`config.mk`:
```
export PLATFORM = ihp-sg13g2
export DESIGN_NAME = tap_frame_decoder
export DESIGN_NICKNAME = d
export VERILOG_FILES = /design/src/rtl/tap_frame_pkg.sv /design/src/rtl/tap_frame_decoder_fifo.sv /design/src/rtl/tap_frame_decoder.sv
export SDC_FILE = /design/constraint.sdc
export NUM_CORES = 1
export LEC_CHECK = 0
export ABC_AREA = 0
export BUFFER_PORTS_ARGS = -buffer_cell sg13g2_buf_2
export CORE_MARGIN = 17
export CORE_UTILIZATION = 25
export DETAILED_ROUTE_END_ITERATION = 8
export HOLD_SLACK_MARGIN = 0.15
export PLACE_DENSITY = 0.51
export SLEW_MARGIN = 15
export SYNTH_ARGS = -nofsm -noshare
export SYNTH_HDL_FRONTEND = slang
export SYNTH_SLANG_ARGS = --single-unit
```
`constraint.sdc`:
```
create_clock -name tck -period 1.23 [get_ports tck]
set_input_delay 0.0615 -clock tck [delete_from_list [all_inputs] [get_ports tck]]
set_output_delay 0.0615 -clock tck [all_outputs]
set_load 0.02 [all_outputs]
```
`src/rtl/tap_frame_pkg.sv`:
```
// ---------------------------------------------------------------------------
// tap_frame_pkg
// Shared constants and helpers for the JTAG user-DR frame decoder.
//   - STATUS_* : bit positions of the status word loaded on Capture-DR
//   - clog2_min1 : clog2 clamped to a minimum of 1 (channel field width)
//   - frame_width : total frame width for a payload/channel combination
//   - upd_res_e : outcome of the checks performed on Update-DR
// ---------------------------------------------------------------------------
package tap_frame_pkg;

  localparam int unsigned STATUS_LENGTH_BIT   = 0;
  localparam int unsigned STATUS_CHANNEL_BIT  = 1;
  localparam int unsigned STATUS_OVERFLOW_BIT = 2;
  localparam int unsigned STATUS_LEVEL_LSB    = 3;

  function automatic int unsigned clog2_min1(input int unsigned n);
    return (n <= 2) ? 1 : $clog2(n);
  endfunction

  function automatic int unsigned frame_width(input int unsigned data_width,
                                              input int unsigned channels);
    return data_width + clog2_min1(channels);
  endfunction

  typedef enum logic [1:0] {
    UpdPush,
    UpdErrLength,
    UpdErrChannel,
    UpdErrOverflow
  } upd_res_e;

endpackage

```
`src/rtl/tap_frame_decoder_fifo.sv`:
```
// ---------------------------------------------------------------------------
// tap_frame_fifo
// Synchronous FIFO with a registered head entry.
// Ports:
//   i_clk, i_rst_n : clock, asynchronous active-low reset
//   i_push, i_data : write strobe and data (ignored when full without pop)
//   i_pop          : read strobe (ignored when empty)
//   o_data         : head entry, registered
//   o_valid        : FIFO not empty, registered
//   o_full         : level == DEPTH
//   o_level        : number of stored entries, 0..DEPTH
// ---------------------------------------------------------------------------
module tap_frame_fifo #(
  parameter int unsigned WIDTH = 8,
  parameter int unsigned DEPTH = 4,
  localparam int unsigned LW   = $clog2(DEPTH) + 1
) (
  input  logic             i_clk,
  input  logic             i_rst_n,
  input  logic             i_push,
  input  logic [WIDTH-1:0] i_data,
  input  logic             i_pop,
  output logic [WIDTH-1:0] o_data,
  output logic             o_valid,
  output logic             o_full,
  output logic [LW-1:0]    o_level
);

  localparam int unsigned AW = $clog2(DEPTH);

  logic [WIDTH-1:0] r_mem [DEPTH];
  logic [AW-1:0]    r_wr_ptr;
  logic [AW-1:0]    r_rd_ptr;
  logic [LW-1:0]    r_level;
  logic [WIDTH-1:0] r_head;
  logic             r_valid;

  logic          w_pop;
  logic          w_push;
  logic [AW-1:0] w_rd_next;
  logic [LW-1:0] w_level_next;

  assign o_full       = (r_level == LW'(DEPTH));
  assign w_pop        = i_pop && (r_level != '0);
  // A full FIFO still accepts a push when the head leaves on the same edge.
  assign w_push       = i_push && (!o_full || w_pop);
  assign w_rd_next    = r_rd_ptr + AW'(1);
  assign w_level_next = r_level + LW'(w_push) - LW'(w_pop);

  always_ff @(posedge i_clk or negedge i_rst_n) begin
    if (!i_rst_n) begin
      for (int i = 0; i < int'(DEPTH); i++) begin
        r_mem[i] <= '0;
      end
      r_wr_ptr <= '0;
      r_rd_ptr <= '0;
      r_level  <= '0;
      r_head   <= '0;
      r_valid  <= 1'b0;
    end else begin
      if (w_push) begin
        r_mem[r_wr_ptr] <= i_data;
        r_wr_ptr        <= r_wr_ptr + AW'(1);
      end
      if (w_pop) begin
        r_rd_ptr <= w_rd_next;
      end
      r_level <= w_level_next;
      r_valid <= (w_level_next != '0);
      // The incoming word becomes the head when nothing else will remain
      // ahead of it; otherwise a pop advances to the next stored entry.
      if (w_push && ((r_level == '0) || ((r_level == LW'(1)) && w_pop))) begin
        r_head <= i_data;
      end else if (w_pop) begin
        r_head <= r_mem[w_rd_next];
      end
    end
  end

  assign o_data  = r_head;
  assign o_valid = r_valid;
  assign o_level = r_level;

endmodule

```
`src/rtl/tap_frame_decoder.sv`:
```
// ---------------------------------------------------------------------------
// tap_frame_decoder
// Deserialises LSB-first user-DR shifts into {payload, channel} frames,
// checks length and channel on Update-DR and buffers good frames in a FIFO.
// Ports (all in the tck domain):
//   tck, rst_n           : clock, asynchronous active-low reset
//   tdi, tdo             : serial in, serial out (= shift_reg[0])
//   ir_is_user           : gates every TAP-side action
//   capture_dr/shift_dr/update_dr : TAP state strobes
//   m_data, m_channel, m_valid, m_ready : FIFO head with valid/ready
//   err_length/err_channel/err_overflow : one-cycle error pulses
// ---------------------------------------------------------------------------
module tap_frame_decoder
  import tap_frame_pkg::*;
#(
  parameter int unsigned DATA_WIDTH = 32,
  parameter int unsigned CHANNELS   = 4,
  parameter int unsigned FIFO_DEPTH = 4,
  localparam int unsigned CH_BITS   = clog2_min1(CHANNELS)
) (
  input  logic                  tck,
  input  logic                  rst_n,
  input  logic                  tdi,
  input  logic                  ir_is_user,
  input  logic                  capture_dr,
  input  logic                  shift_dr,
  input  logic                  update_dr,
  output logic                  tdo,
  output logic [DATA_WIDTH-1:0] m_data,
  output logic [CH_BITS-1:0]    m_channel,
  output logic                  m_valid,
  input  logic                  m_ready,
  output logic                  err_length,
  output logic                  err_channel,
  output logic                  err_overflow
);

  localparam int unsigned FRAME_WIDTH = frame_width(DATA_WIDTH, CHANNELS);
  localparam int unsigned LVL_W       = $clog2(FIFO_DEPTH) + 1;
  localparam int unsigned CNT_W       = $clog2(FRAME_WIDTH + 2);
  localparam int unsigned STATUS_W    = STATUS_LEVEL_LSB + LVL_W;
  localparam int unsigned EXT_W       = (FRAME_WIDTH > STATUS_W) ? FRAME_WIDTH : STATUS_W;

  logic [FRAME_WIDTH-1:0] r_shift;
  logic [CNT_W-1:0]       r_bit_cnt;
  logic                   r_sticky_length;
  logic                   r_sticky_channel;
  logic                   r_sticky_overflow;
  logic                   r_err_length;
  logic                   r_err_channel;
  logic                   r_err_overflow;

  logic [FRAME_WIDTH-1:0] w_head;
  logic [LVL_W-1:0]       w_fifo_level;
  logic                   w_fifo_full;
  logic                   w_fifo_valid;
  logic                   w_pop;
  logic                   w_push;
  logic                   w_update;
  upd_res_e               w_upd_res;
  logic [EXT_W-1:0]       w_status_ext;

  assign w_pop    = w_fifo_valid && m_ready;
  assign w_update = ir_is_user && update_dr;
  assign w_push   = w_update && (w_upd_res == UpdPush);

  always_comb begin
    if (r_bit_cnt != CNT_W'(FRAME_WIDTH)) begin
      w_upd_res = UpdErrLength;
    end else if (32'(r_shift[CH_BITS-1:0]) >= CHANNELS) begin
      w_upd_res = UpdErrChannel;
    end else if (w_fifo_full && !w_pop) begin
      w_upd_res = UpdErrOverflow;
    end else begin
      w_upd_res = UpdPush;
    end
  end

  // Status is built wide enough for the level field, then truncated to the
  // frame width for very narrow frames.
  always_comb begin
    w_status_ext                                 = '0;
    w_status_ext[STATUS_LENGTH_BIT]              = r_sticky_length;
    w_status_ext[STATUS_CHANNEL_BIT]             = r_sticky_channel;
    w_status_ext[STATUS_OVERFLOW_BIT]            = r_sticky_overflow;
    w_status_ext[STATUS_LEVEL_LSB +: LVL_W]      = w_fifo_level;
  end

  always_ff @(posedge tck or negedge rst_n) begin
    if (!rst_n) begin
      r_shift           <= '0;
      r_bit_cnt         <= '0;
      r_sticky_length   <= 1'b0;
      r_sticky_channel  <= 1'b0;
      r_sticky_overflow <= 1'b0;
      r_err_length      <= 1'b0;
      r_err_channel     <= 1'b0;
      r_err_overflow    <= 1'b0;
    end else begin
      r_err_length   <= 1'b0;
      r_err_channel  <= 1'b0;
      r_err_overflow <= 1'b0;
      if (ir_is_user) begin
        if (capture_dr) begin
          r_shift           <= w_status_ext[FRAME_WIDTH-1:0];
          r_bit_cnt         <= '0;
          r_sticky_length   <= 1'b0;
          r_sticky_channel  <= 1'b0;
          r_sticky_overflow <= 1'b0;
        end else if (shift_dr) begin
          r_shift <= {tdi, r_shift[FRAME_WIDTH-1:1]};
          if (r_bit_cnt != CNT_W'(FRAME_WIDTH + 1)) begin
            r_bit_cnt <= r_bit_cnt + CNT_W'(1);
          end
        end
        // Evaluated after the capture clear so a same-edge set wins.
        if (update_dr) begin
          unique case (w_upd_res)
            UpdErrLength: begin
              r_err_length    <= 1'b1;
              r_sticky_length <= 1'b1;
            end
            UpdErrChannel: begin
              r_err_channel    <= 1'b1;
              r_sticky_channel <= 1'b1;
            end
            UpdErrOverflow: begin
              r_err_overflow    <= 1'b1;
              r_sticky_overflow <= 1'b1;
            end
            UpdPush: ;
          endcase
        end
      end
    end
  end

  tap_frame_fifo #(
    .WIDTH (FRAME_WIDTH),
    .DEPTH (FIFO_DEPTH)
  ) u_fifo (
    .i_clk   (tck),
    .i_rst_n (rst_n),
    .i_push  (w_push),
    .i_data  (r_shift),
    .i_pop   (w_pop),
    .o_data  (w_head),
    .o_valid (w_fifo_valid),
    .o_full  (w_fifo_full),
    .o_level (w_fifo_level)
  );

  assign tdo          = r_shift[0];
  assign m_valid      = w_fifo_valid;
  assign m_channel    = w_head[CH_BITS-1:0];
  assign m_data       = w_head[FRAME_WIDTH-1:CH_BITS];
  assign err_length   = r_err_length;
  assign err_channel  = r_err_channel;
  assign err_overflow = r_err_overflow;

endmodule
```
Yosys cells after proc, flatten, opt, wreduce, memory -nomap -nowiden

Index checks and enable logic that the tools add are counted.

Latch bits: 0
Register bits: 224
Bits of input ports: 8
Memory bits (read-only): 0
Word-level logic and storage cells: 89
Memory bits (writable): 0
Output and inout port bits: 39
Memories kept: 0

Muxes and demuxes: 33
$add $sub $neg: 5
Multipliers: 0
$lt $le $gt $ge: 3
Div/mod/pow operators: 0
Bitwise gates (word level): 2
Shifts and indexed selects: 0
Equal/unequal tests: 7
Reductions and logical operators: 22

Operator list:

| cell                | count |
|---|---|
| $mux 34             | 7 |
| $bwmux 136          | 1 |
| $bmux 34 s2         | 1 |
| $demux 34 s2        | 1 |
| $mux 1              | 18 |
| $mux 6              | 3 |
| $ne 6x6->1 const B  | 2 |
| $logic_and 1x1->1   | 9 |
| $add 6x1->6 const B | 1 |
| $ge 3x3->1 const B  | 2 |
| $not 2->3           | 2 |
| $reduce_bool 2->1   | 3 |
| $reduce_bool 3->1   | 2 |
| $add 2x1->2 const B | 2 |
| $eq 2x2->1 const B  | 2 |
| $mux 2              | 2 |
| $add 3x1->3         | 1 |
| $eq 3x1->1 const B  | 1 |
| $eq 3x3->1 const B  | 1 |
| $logic_not 3->1     | 1 |
| $lt 3x1->1 const B  | 1 |
| $reduce_and 3->1    | 1 |
| $sub 3x1->3         | 1 |
| $eq 2x1->1 const B  | 1 |
| other kinds (4)     | 6 |

Depth between registers and ports, before layout

Gate-level depths: netlist of the first run.

Word-level depth: 11
Gate-level depth with buffers: 8
Gate-level depth less buffers: 4

Cells and area by module

A second synthesis of the first run with hierarchy kept.

Cells, all modules: 762
Area total of the unflattened synthesis: 18803.0 sq um

Modules (own cells, without submodules):

| module            | area each (sq um) | sequential area each (sq um) | cells an instance | times used |
|---|---|---|---|---|
| tap_frame_fifo    | 15040.1           | 8720.0                       | 573               | 1 |
| tap_frame_decoder | 3763.0            | 2204.5                       | 189               | 1 |

Least setup slack after synthesis of the first run

No wires, ideal clock.

Path type: reg2reg
From: reg r_bit_cnt[2]
To: reg u_fifo.r_mem[109] (netlist name)
Stages on the path, launching flop included: 8
Period minus slack after synthesis: 1.224 ns
Path slack: 0.006 ns
Setup time: 0.122 ns
Arrival time: 1.102 ns
Cells stage by stage: dfrbpq_1 buf_8 or2_1 or4_1 nor4_2 buf_8 buf_16 mux2_1

Word-level cells in the longest chain between the ends: 5

Ends and longest elaborated chain:

| element                       | line                         | RTL |
|---|---|---|
| start, declared               | tap_frame_decoder.sv:45      | `logic [CNT_W-1:0] r_bit_cnt;` |
| start signal, assigned        | tap_frame_decoder.sv:113     | `r_bit_cnt <= r_bit_cnt + CNT_W'(1);` |
| $ne 6x6->1                    | tap_frame_decoder.sv:68      | `if (r_bit_cnt != CNT_W'(FRAME_WIDTH)) begin` |
| $mux 2                        | tap_frame_decoder.sv:68      |  |
| $logic_not 2->1               | tap_frame_decoder.sv:65      | `assign w_push = w_update && (w_upd_res == UpdPush);` |
| $logic_and 1x1->1             | tap_frame_decoder.sv:65      |  |
| $logic_and 1x1->1             | tap_frame_decoder_fifo.sv:46 | `assign w_push = i_push && (!o_full \|\| w_pop);` |
| end signal, assigned by index | tap_frame_decoder_fifo.sv:62 | `r_mem[r_wr_ptr] <= i_data;` |
| end, declared                 | tap_frame_decoder_fifo.sv:31 | `logic [WIDTH-1:0] r_mem [DEPTH];` |

No other way between the ends.
A chain may end at the register's enable or synchronous reset.

Worst setup path after layout of the first run

From: reg r_bit_cnt[4]
To: reg u_fifo.r_mem[95] (netlist name)

Same word-level chain as after synthesis.

==> results.py, run 1 <==
metrics = {
    "clock_network": {
        "cts_root_buffer": "buf_8",
        "cts_buffer_depth": 3,
        "h-tree-depth": 2,
        "clk_latency_ps": 300,
        "numClockSinks": 223,
        "cts_tree": "built",
        "cts.clk_slew.worst_paths_ps": 30,
        "numCtsBuffers": 33,
    },
    "timing": {
        "setup_viol": 93,
        "skew_ps": 6.89,
        "setup_ws_ps": -43.8,
        "fin_crit_sh": 1.04,
        "fin_crit_ps": 1270,
        "maxSlewHeadroom": 0.900,
        "slew_viol_final": 0,
        "clock.fmax_ghz": 0.785,
        "rsz0062_at_grt": "yes",
        "hold_viol_final": 0,
        "drv_fanout": 0,
        "finalSetupTns_ps": -1910,
        "tightestPinTransition_ps": 250,
    },
    "pwr": {
        "p_total_mw": 18.4,
        "power.share.clock": 0.306,
        "pwr-share-comb": 0.146,
        "p_seq_frac": 0.548,
        "power.switching_mw": 3.21,
        "p_int_mw": 15.2,
        "switching_share": 0.174,
        "leakage_nw": 3370,
        "p_per_area_nw_per_um2": 822,
        "ir_worst_vdd_mv": 13.7,
    },
    "global_route": {
        "grt_max_degree": 9,
        "antenna_found_initial": 0,
        "overflow": 0,
        "grtUsageTotal": 0.0475,
        "grt_pass1_wl_mm": 52.8,
        "grt_pass1_vias": 7147,
    },
    "yosys": {
        "yosysWarnings": 1,
        "synth_nets": 800,
        "synth_top_area_share": 0.582,
        "ys_ff_latch": 223,
        "synthCells": 792,
        "syn_area_um2": 18800,
        "yosysUniqueCellTypes": 32,
        "synthTopCellsByArea": "dfrbpq_1 (58%), mux2_1 (13%), mux4_1 (6.9%)",
        "synth_top_cell_by_area": "dfrbpq_1",
        "ys_seq_area_frac": 0.582,
        "synth.avg_cell_area_um2": 23.7,
    },
    "setup_path": {
        "crit_type": "flip-flop to flip-flop",
        "crit_fanout": 8,
        "reg2regPathDepth": 7,
        "endpoint_kind": "flip-flop",
        "worstPathArrival_ps": 1450,
        "r2r_end": "u_fifo.r_mem[95]",
        "rr_startpoint": "r_bit_cnt[4]",
        "crit_path_start_kind": "flip-flop",
        "rrSetupSlack_ps": -40,
        "cp_data_required_time_ps": 1410,
    },
    "final_layout": {
        "nets": 978,
        "antenna_cells": 0,
        "post-route-util": 0.305,
        "drive_gt1_frac": 0.190,
        "nFillCells": 4654,
        "syn2layout_area_growth_pct": 19.5,
    },
    "outcome": {
        "status": "finished, violations left",
        "violations": "setup timing",
    },
    "worst_hold_path": {
        "min_path_type": "input pin to flip-flop",
        "hold-path-endpoint": "u_fifo.o_level[0]",
        "min_from": "m_ready",
        "hold-path-cell-count": 5,
    },
    "place": {
        "dp_hpwl_mm": 25.8,
        "globalplace.congestion": 0.457,
        "io_buffers": 45,
    },
    "floorplan": {
        "rows": 71,
        "core_um2": 73400,
        "start_util": 0.255,
        "dieArea_um2": 94800,
        "fp.dieH_um": 308,
        "num_io_pins": 47,
        "taps": 0,
        "die_w_um": 308,
    },
    "drt": {
        "drt_iter0_drc": 234,
        "drc": 0,
        "vias_per_cell": 6.69,
        "wl_metal3_mm": 17.4,
        "drt_wl_total_mm": 35.1,
        "firstDrtPassIters": 4,
        "vias": 6482,
        "wl_metal4_um": 201,
        "wire_per_inst_um": 36.2,
        "postRouteAntennaNets": 0,
        "drt-metal2-wl_mm": 17.4,
    },
    "job": {
        "max_cap_viol_count": 0,
    },
}
per-layer routing:
| metal | share of wire | up-vias | GRT usage |
|---|---|---|---|
| Metal5 | 0 | - | 0 |
| Metal4 | 0.0057 | 0 | 0 |
| Metal3 | 0.50 | 48 | 0.0878 |
| Metal2 | 0.50 | 3027 | 0.103 |
| Metal1 | - | 3407 | - |
how the worst max path moves through the flow:
stage | cells after the start | end | startpoint
final | 7 | u_fifo.r_mem[95] | r_bit_cnt[4]
after global placement | 7 | u_fifo.o_data[24] | u_fifo.o_valid
after floorplan | 7 | u_fifo.r_mem[109] | r_bit_cnt[2]
after detailed placement | 6 | u_fifo.r_mem[33] | r_bit_cnt[0]
after global routing | 7 | u_fifo.r_mem[95] | r_bit_cnt[4]
after CTS | 6 | u_fifo.r_mem[98] | r_bit_cnt[0]
worst max-delay path: stages, from the launching register on:
cell and delay (ps):
dfrbpq_1 170, or2_1 130, nor4_2 220, nand4_1 170
buf_2 140, buf_16 100, buf_16 80, mux2_1 130
Yosys cell counts, drive strengths merged:
library cell	number
a21o	4
a21oi	9
a221oi	1
a22oi	100
and2	10
and4	1
buf	94
dfrbpq	223
inv	70
mux2	139
mux4	34
nand2	14
nand2b	3
nand3	38
nand3b	1
nand4	5
nor2	13
nor2b	2
nor3	3
nor4	4
o21ai	10
or2	2
or3	1
or4	2
tielo	1
xnor2	7
xor2	1
state kept, by name, summed over array words and instances (netlist names):
signal and count:
u_fifo.r_wr_ptr 2, r_bit_cnt 6, r_sticky_overflow 1, r_shift 34, err_length 1, u_fifo.o_level 3, u_fifo.o_valid 1, r_sticky_length 1
r_sticky_channel 1, u_fifo.r_mem 136, u_fifo.o_data 34, err_overflow 1, u_fifo.r_rd_ptr 2
layout make-up:
cell class | instances | area (um^2) | area share
multi-input cells | 404 | 6190 | 0.276
clock buffers | 33 | 1390 | 0.0619
tie cells | 1 | 7.26 | 0.000324
clock inverters | 1 | 5.44 | 0.000243
flip-flops and latches | 223 | 10900 | 0.487
repair buffers | 237 | 3510 | 0.157
inverters | 70 | 383 | 0.0171
logic make-up (layout without fill, tap and decap cells):
family	Yosys count	in the layout	synth area share
DFF	223	223	0.582
muxes	173	173	0.204
buffers and inverters	164	341	0.0884
AOI/OAI and AO/OA	124	124	0.0705
and+or+nand+nor	99	99	0.0486
xor gates and xnor gates	8	8	0.00619
other	1	1	0.000387
per-stage QoR:
stage,cell area [um^2],std cells,worst slack [ps],hold WS [ps]
2_1_floorplan,18800,792,5.85,159
3_3_place_gp,19800,914,-88.7,262
3_5_place_dp,19800,914,-69.4,264
4_1_cts,21900,962,-75.4,180
5_1_grt,22400,969,-154,167
6_report,22400,969,-43.8,165
power by group through the flow:
| stage | combinational (mW) | sequential (mW) | clock, mW |
|---|---|---|---|
| 2_1_floorplan | 1.88 | 10.2 | 0 |
| 3_3_place_gp | 2.67 | 10.2 | 0 |
| 6_report | 2.68 | 10.1 | 5.63 |
| 3_5_place_dp | 2.67 | 10.2 | 0 |
| 4_1_cts | 2.70 | 10.1 | 5.72 |
| 5_1_grt | 2.83 | 10.1 | 5.96 |
cells in the final DEF (no fill, tap or decap), drive strengths merged, types with 9 or more instances in the layout:
master	count
o21ai	10
nor2	13
a21oi	9
dfrbpq	223
and2	10
a22oi	100
nand3	38
inv	71
buf	263
nand2	14
mux2	139
mux4	34
what timing repair did:
| action | CTS | global route |
|---|---|---|
| gates cloned | 0 | 0 |
| endpoints found under the hold margin | 7 | 0 |
| resized for setup | 43 | 43 |
| pin swaps | 6 | 5 |
| endpoints found under the setup margin | 141 | 180 |
| hold buffers | 7 | 0 |
| setup buffers | 7 | 9 |
No activity file was read; power rests on OpenSTA's default activity.
==> inputs of run 2 (changes only) <==
--- a/config.mk
+++ b/config.mk
@@ -11,8 +11,7 @@
 export CORE_UTILIZATION = 25
 export DETAILED_ROUTE_END_ITERATION = 8
 export HOLD_SLACK_MARGIN = 0.15
-export PLACE_DENSITY = 0.51
-export SLEW_MARGIN = 15
+export PLACE_DENSITY_LB_ADDON = 0.05
 export SYNTH_ARGS = -nofsm -noshare
 export SYNTH_HDL_FRONTEND = slang
 export SYNTH_SLANG_ARGS = --single-unit
==> constraint.sdc (replaced) <==
create_clock -name tck -period 1.13 [get_ports tck]
set_input_delay 0.0565 -clock tck [delete_from_list [all_inputs] [get_ports tck]]
set_output_delay 0.0565 -clock tck [all_outputs]
set_load 0.02 [all_outputs]
==> run 2 against run 1 <==
Against the previous run: the run still ends with setup timing unresolved; power grew 11%; clock power rose by 11%; sequential cell count unchanged; worst setup slack got worse by 130 ps; hold slack gained 7.5 ps; cell count up 0.62%; die area is the same; non-clock buffer count is 6 higher; critical path type unchanged; largest power group unchanged.
==> results.py, run 2 (synthesis gave the netlist of run 1 again) <==
metrics = {
    "floorplan": {
        "dieArea_um2": 94800,
        "num_io_pins": 47,
        "fp.dieH_um": 308,
        "taps": 0,
        "core_um2": 73400,
        "rows": 71,
        "die_w_um": 308,
        "start_util": 0.255,
    },
    "outcome": {
        "status": "finished, violations left",
        "violations": "setup timing",
    },
    "clock_network": {
        "numClockSinks": 223,
        "h-tree-depth": 2,
        "cts_tree": "built",
        "clk_latency_ps": 310,
        "cts_buffer_depth": 3,
        "cts.clk_slew.worst_paths_ps": 30,
        "numCtsBuffers": 33,
        "cts_root_buffer": "buf_8",
    },
    "setup_path": {
        "reg2regPathDepth": 7,
        "critPathLaunch": "r_bit_cnt[1]",
        "endpoint_kind": "flip-flop",
        "rrSetupSlack_ps": -170,
        "r2r_end": "u_fifo.r_mem[128]",
        "crit_fanout": 7,
        "worstPathArrival_ps": 1490,
        "cp_data_required_time_ps": 1320,
        "crit_path_start_kind": "flip-flop",
        "crit_type": "flip-flop to flip-flop",
        "rr_startpoint": "r_bit_cnt[1]",
    },
    "pwr": {
        "power.switching_mw": 3.69,
        "pwr-share-comb": 0.154,
        "p_per_area_nw_per_um2": 903,
        "p_seq_frac": 0.540,
        "switching_share": 0.181,
        "leakage_nw": 3350,
        "ir_worst_vdd_mv": 14.9,
        "p_int_mw": 16.7,
        "power.share.clock": 0.306,
    },
    "place": {
        "globalplace.congestion": 0.460,
        "post-place-ws_ps": -186,
        "io_buffers": 45,
        "placed_area_um2": 20200,
        "dp_hpwl_mm": 29.6,
        "dp_cells": 920,
    },
    "final_layout": {
        "largest_register_ffs": 136,
        "layout_common_cells": "dfrbpq_1 (223), mux2_1 (139), a22oi_1 (100)",
        "drive_gt1_frac": 0.204,
        "finalNonFillerCells": 975,
        "top_register": "u_fifo.r_mem",
        "fin_area_um2": 22600,
        "nets": 984,
        "final_common_cell": "dfrbpq_1",
        "antenna_cells": 0,
        "nFillCells": 4684,
        "syn2layout_area_growth_pct": 20.2,
    },
    "timing": {
        "slew_viol_final": 0,
        "fin_crit_ps": 1300,
        "setup_viol": 157,
        "finalSetupTns_ps": -17610,
        "maxSlewHeadroom": 0.895,
        "drv_fanout": 0,
        "rsz0062_at_grt": "yes",
        "tightestPinTransition_ps": 262,
        "whs_ps": 173,
        "skew_ps": 6.81,
        "setup_ws_ps": -170,
        "fin_crit_sh": 1.15,
        "hold_viol_final": 0,
        "clock.fmax_ghz": 0.769,
    },
    "drt": {
        "drc": 0,
        "drt_wl_total_mm": 40.1,
        "postRouteAntennaNets": 0,
        "drt_iter0_drc": 160,
        "firstDrtPassIters": 4,
        "wl_metal3_mm": 19.3,
        "drt-metal2-wl_mm": 20.6,
        "wl_metal4_um": 160,
        "wire_per_inst_um": 41.1,
        "vias_per_cell": 6.85,
        "vias": 6675,
    },
    "global_route": {
        "grt_pass1_wl_mm": 60.7,
        "grt_max_degree": 9,
        "grt_pass1_vias": 7622,
        "antenna_found_initial": 0,
        "overflow": 0,
        "grtUsageTotal": 0.0555,
    },
    "worst_hold_path": {
        "hold-path-cell-count": 5,
        "hold-path-endpoint": "u_fifo.o_data[31]",
        "min_path_type": "input pin to flip-flop",
        "min_from": "m_ready",
    },
    "job": {
        "max_cap_viol_count": 0,
    },
}
run 2: changes by cell type in the layout (fill, tap and decap cells not counted), sizes merged:
cell / before / now
buf: 263 / 269
run 2: repair_timing:
item | in CTS | in global routing
hold buffers | 7 | 0
endpoints found under the setup margin | 175 | 193
gates resized for setup | 48 | 23
hold endpoints to repair | 9 | 0
setup buffers | 6 | 9
pin swaps | 4 | 2
run 2: worst max-delay path by stage:
stage	to	slack, ps	depth (start not counted)
final	u_fifo.r_mem[128]	-170	7
after global routing	u_fifo.r_mem[71]	-300	8
after CTS	u_fifo.r_mem[47]	-200	7
after detailed placement	u_fifo.r_mem[55]	-190	7
after global placement	u_fifo.r_mem[104]	-180	6
after floorplan	u_fifo.r_mem[109]	-90	7
run 2: per-layer routing:
metal   share of wire  vias to the layer above  track usage
Metal1              -                     3422            -
Metal2           0.51                     3218        0.126
Metal3           0.48                       35       0.0983
Metal4         0.0040                        0            0
Metal5              0                        -            0
run 2: power groups by stage:
stage / Combinational, mW / Sequential, mW / Clock, mW
finish: 3.14 / 11.0 / 6.23
global route: 3.34 / 11.0 / 6.63
CTS: 3.18 / 11.0 / 6.34
detailed placement: 3.13 / 11.1 / 0
global placement: 3.13 / 11.1 / 0
floorplan: 2.04 / 11.1 / 0
run 2: layout make-up:
class	count	area, um^2	area share
clock buffers	33	1390	0.0615
inverters	70	381	0.0169
multi-input cells	404	6210	0.275
repair buffers	243	3640	0.161
flip-flops and latches	223	10900	0.484
tie cells	1	7.26	0.000322
clock inverters	1	5.44	0.000241
run 2: through the flow:
step,power (mW),utilization
global placement,14.2,0.275
finish,20.4,0.307
detailed placement,14.2,0.275
global route,21.0,0.307
floorplan,13.1,-
CTS,20.5,0.303
run 2: critical path: stages, from the launching register on:
cell      delay [ps]
dfrbpq_1         200
inv_1             80
or4_1            240
nor4_2           160
buf_8            160
buf_16           100
buf_16            70
mux2_1           150
==> inputs of run 3 (changes only) <==
--- a/config.mk
+++ b/config.mk
@@ -12,6 +12,7 @@
 export DETAILED_ROUTE_END_ITERATION = 8
 export HOLD_SLACK_MARGIN = 0.15
 export PLACE_DENSITY_LB_ADDON = 0.05
+export SKIP_CTS_REPAIR_TIMING = 1
 export SYNTH_ARGS = -nofsm -noshare
 export SYNTH_HDL_FRONTEND = slang
 export SYNTH_SLANG_ARGS = --single-unit
==> run 3 against run 2 <==
Against the previous run: the run still ends with setup timing unresolved; power about the same; maximum frequency about the same; final area is 0.28% lower; die area unchanged; critical path type unchanged.
==> results.py, run 3 (synthesis gave the netlist of run 1 again) <==
metrics = {
    "pwr": {
        "p_total_mw": 20.4,
        "ir_worst_vdd_mv": 12.4,
        "p_per_area_nw_per_um2": 905,
        "leakage_nw": 3360,
    },
    "clock_network": {
        "cts_tree": "built",
        "cts_root_buffer": "buf_8",
        "cts.clk_slew.worst_paths_ps": 30,
        "h-tree-depth": 2,
        "numCtsBuffers": 33,
        "cts_buffer_depth": 3,
        "numClockSinks": 223,
        "clk_latency_ps": 310,
    },
    "setup_path": {
        "endpoint_kind": "flip-flop",
        "reg2regPathDepth": 8,
        "slowest_stage": "dfrbpq_1",
        "crit_fanout": 5,
        "crit_path_start_kind": "flip-flop",
        "worstPathArrival_ps": 1490,
        "path_buf_inv": 5,
        "r2r_end": "u_fifo.r_mem[71]",
        "critPathMaxStageDelay_ps": 200,
        "path_cells": "inv_1 -> buf_1 -> nor4_2 -> nand4_1 -> buf_4 -> buf_8 -> buf_16 -> mux2_1",
        "cp_top_family": "buffers and inverters",
        "rrSetupSlack_ps": -170,
        "rr_startpoint": "r_bit_cnt[1]",
        "crit_type": "flip-flop to flip-flop",
        "cp_data_required_time_ps": 1320,
    },
    "timing": {
        "maxSlewHeadroom": 0.897,
        "slew_viol_final": 0,
        "hold_viol_final": 0,
        "skew_ps": 7.33,
        "fin_crit_ps": 1300,
        "clock.fmax_ghz": 0.769,
        "rsz0062_at_grt": "yes",
        "tightestPinTransition_ps": 258,
        "setup_ws_ps": -171,
        "drv_fanout": 0,
        "setup_viol": 159,
        "fin_crit_sh": 1.15,
        "finalSetupTns_ps": -19200,
    },
    "drt": {
        "drc": 0,
        "postRouteAntennaNets": 0,
        "wire_per_inst_um": 41.2,
        "vias": 6663,
        "vias_per_cell": 6.83,
        "drt_iter0_drc": 157,
        "firstDrtPassIters": 4,
        "drt_wl_total_mm": 40.2,
    },
    "floorplan": {
        "dieArea_um2": 94800,
        "taps": 0,
        "core_um2": 73400,
        "fp.dieH_um": 308,
        "rows": 71,
        "die_w_um": 308,
        "num_io_pins": 47,
        "start_util": 0.255,
    },
    "outcome": {
        "violations": "setup timing",
        "status": "finished, violations left",
    },
    "place": {
        "globalplace.congestion": 0.460,
        "post-place-ws_ps": -186,
        "io_buffers": 45,
        "dp_hpwl_mm": 29.6,
    },
    "global_route": {
        "grt_max_degree": 9,
        "grtUsageTotal": 0.0555,
        "grt_pass1_wl_mm": 60.5,
        "grt_pass1_vias": 7566,
        "overflow": 0,
        "antenna_found_initial": 0,
    },
    "worst_hold_path": {
        "min_path_type": "input pin to async pin",
    },
    "final_layout": {
        "post-route-util": 0.306,
        "drive_gt1_frac": 0.206,
        "antenna_cells": 0,
        "top_register": "u_fifo.r_mem",
        "regArea_um2": 10900,
        "final_common_cell": "dfrbpq_1",
        "largest_register_ffs": 136,
        "layout_common_cells": "dfrbpq_1 (223), mux2_1 (139), a22oi_1 (100)",
        "nets": 984,
        "nFillCells": 4682,
        "multi_input_area_um2": 6200,
        "syn2layout_area_growth_pct": 19.9,
    },
    "job": {
        "max_cap_viol_count": 0,
    },
}
[run 3: cell types whose count changed in the layout (fill, tap and decap cells not counted)]
cell and change:
nor2_2 -1, buf_4 +1, buf_1 -4, buf_2 +3, nor2_1 +1, buf_8 +3, nor3_1 +1, buf_16 -3
nor3_2 -1
[run 3: worst max-delay path by stage]
stage,start,endpoint,cells past startpoint
floorplan,r_bit_cnt[2],u_fifo.r_mem[109],7
finish,r_bit_cnt[1],u_fifo.r_mem[71],8
global placement,r_bit_cnt[0],u_fifo.r_mem[104],6
detailed placement,r_bit_cnt[0],u_fifo.r_mem[55],7
CTS,r_bit_cnt[0],u_fifo.r_mem[114],6
global route,r_bit_cnt[0],u_fifo.r_mem[34],7
[run 3: final cells by class]
| class | instances | share of cell area |
|---|---|---|
| Sequential cell | 223 | 0.486 |
| Multi-Input combinational cell | 404 | 0.276 |
| Timing Repair Buffer | 243 | 0.159 |
| Clock buffer | 33 | 0.0617 |
| Inverter | 70 | 0.0169 |
| Tie cell | 1 | 0.000323 |
| Clock inverter | 1 | 0.000242 |
[run 3: per-stage QoR]
stage               instance area, um^2  hold slack, ps  std cells
global route                      22500             175        975
global placement                  20200             267        919
detailed placement                20200             278        920
CTS                               21600           -60.5        954
finish                            22500             159        975
floorplan                         18800             154        792
[run 3: metal layers]
metal / up-vias / global-route usage / wire length (um)
Metal2: 3202 / 0.125 / 20400
Metal5: - / 0 / 0
Metal4: 0 / 0 / 248
Metal3: 45 / 0.0986 / 19500
Metal1: 3416 / - / -
[run 3: power breakdown]
group,internal (mW),switching [mW],total [mW]
Combinational,1.88,1.26,3.15
Clock,3.91,2.30,6.22
Sequential,10.9,0.114,11.0
Total,16.7,3.68,20.4
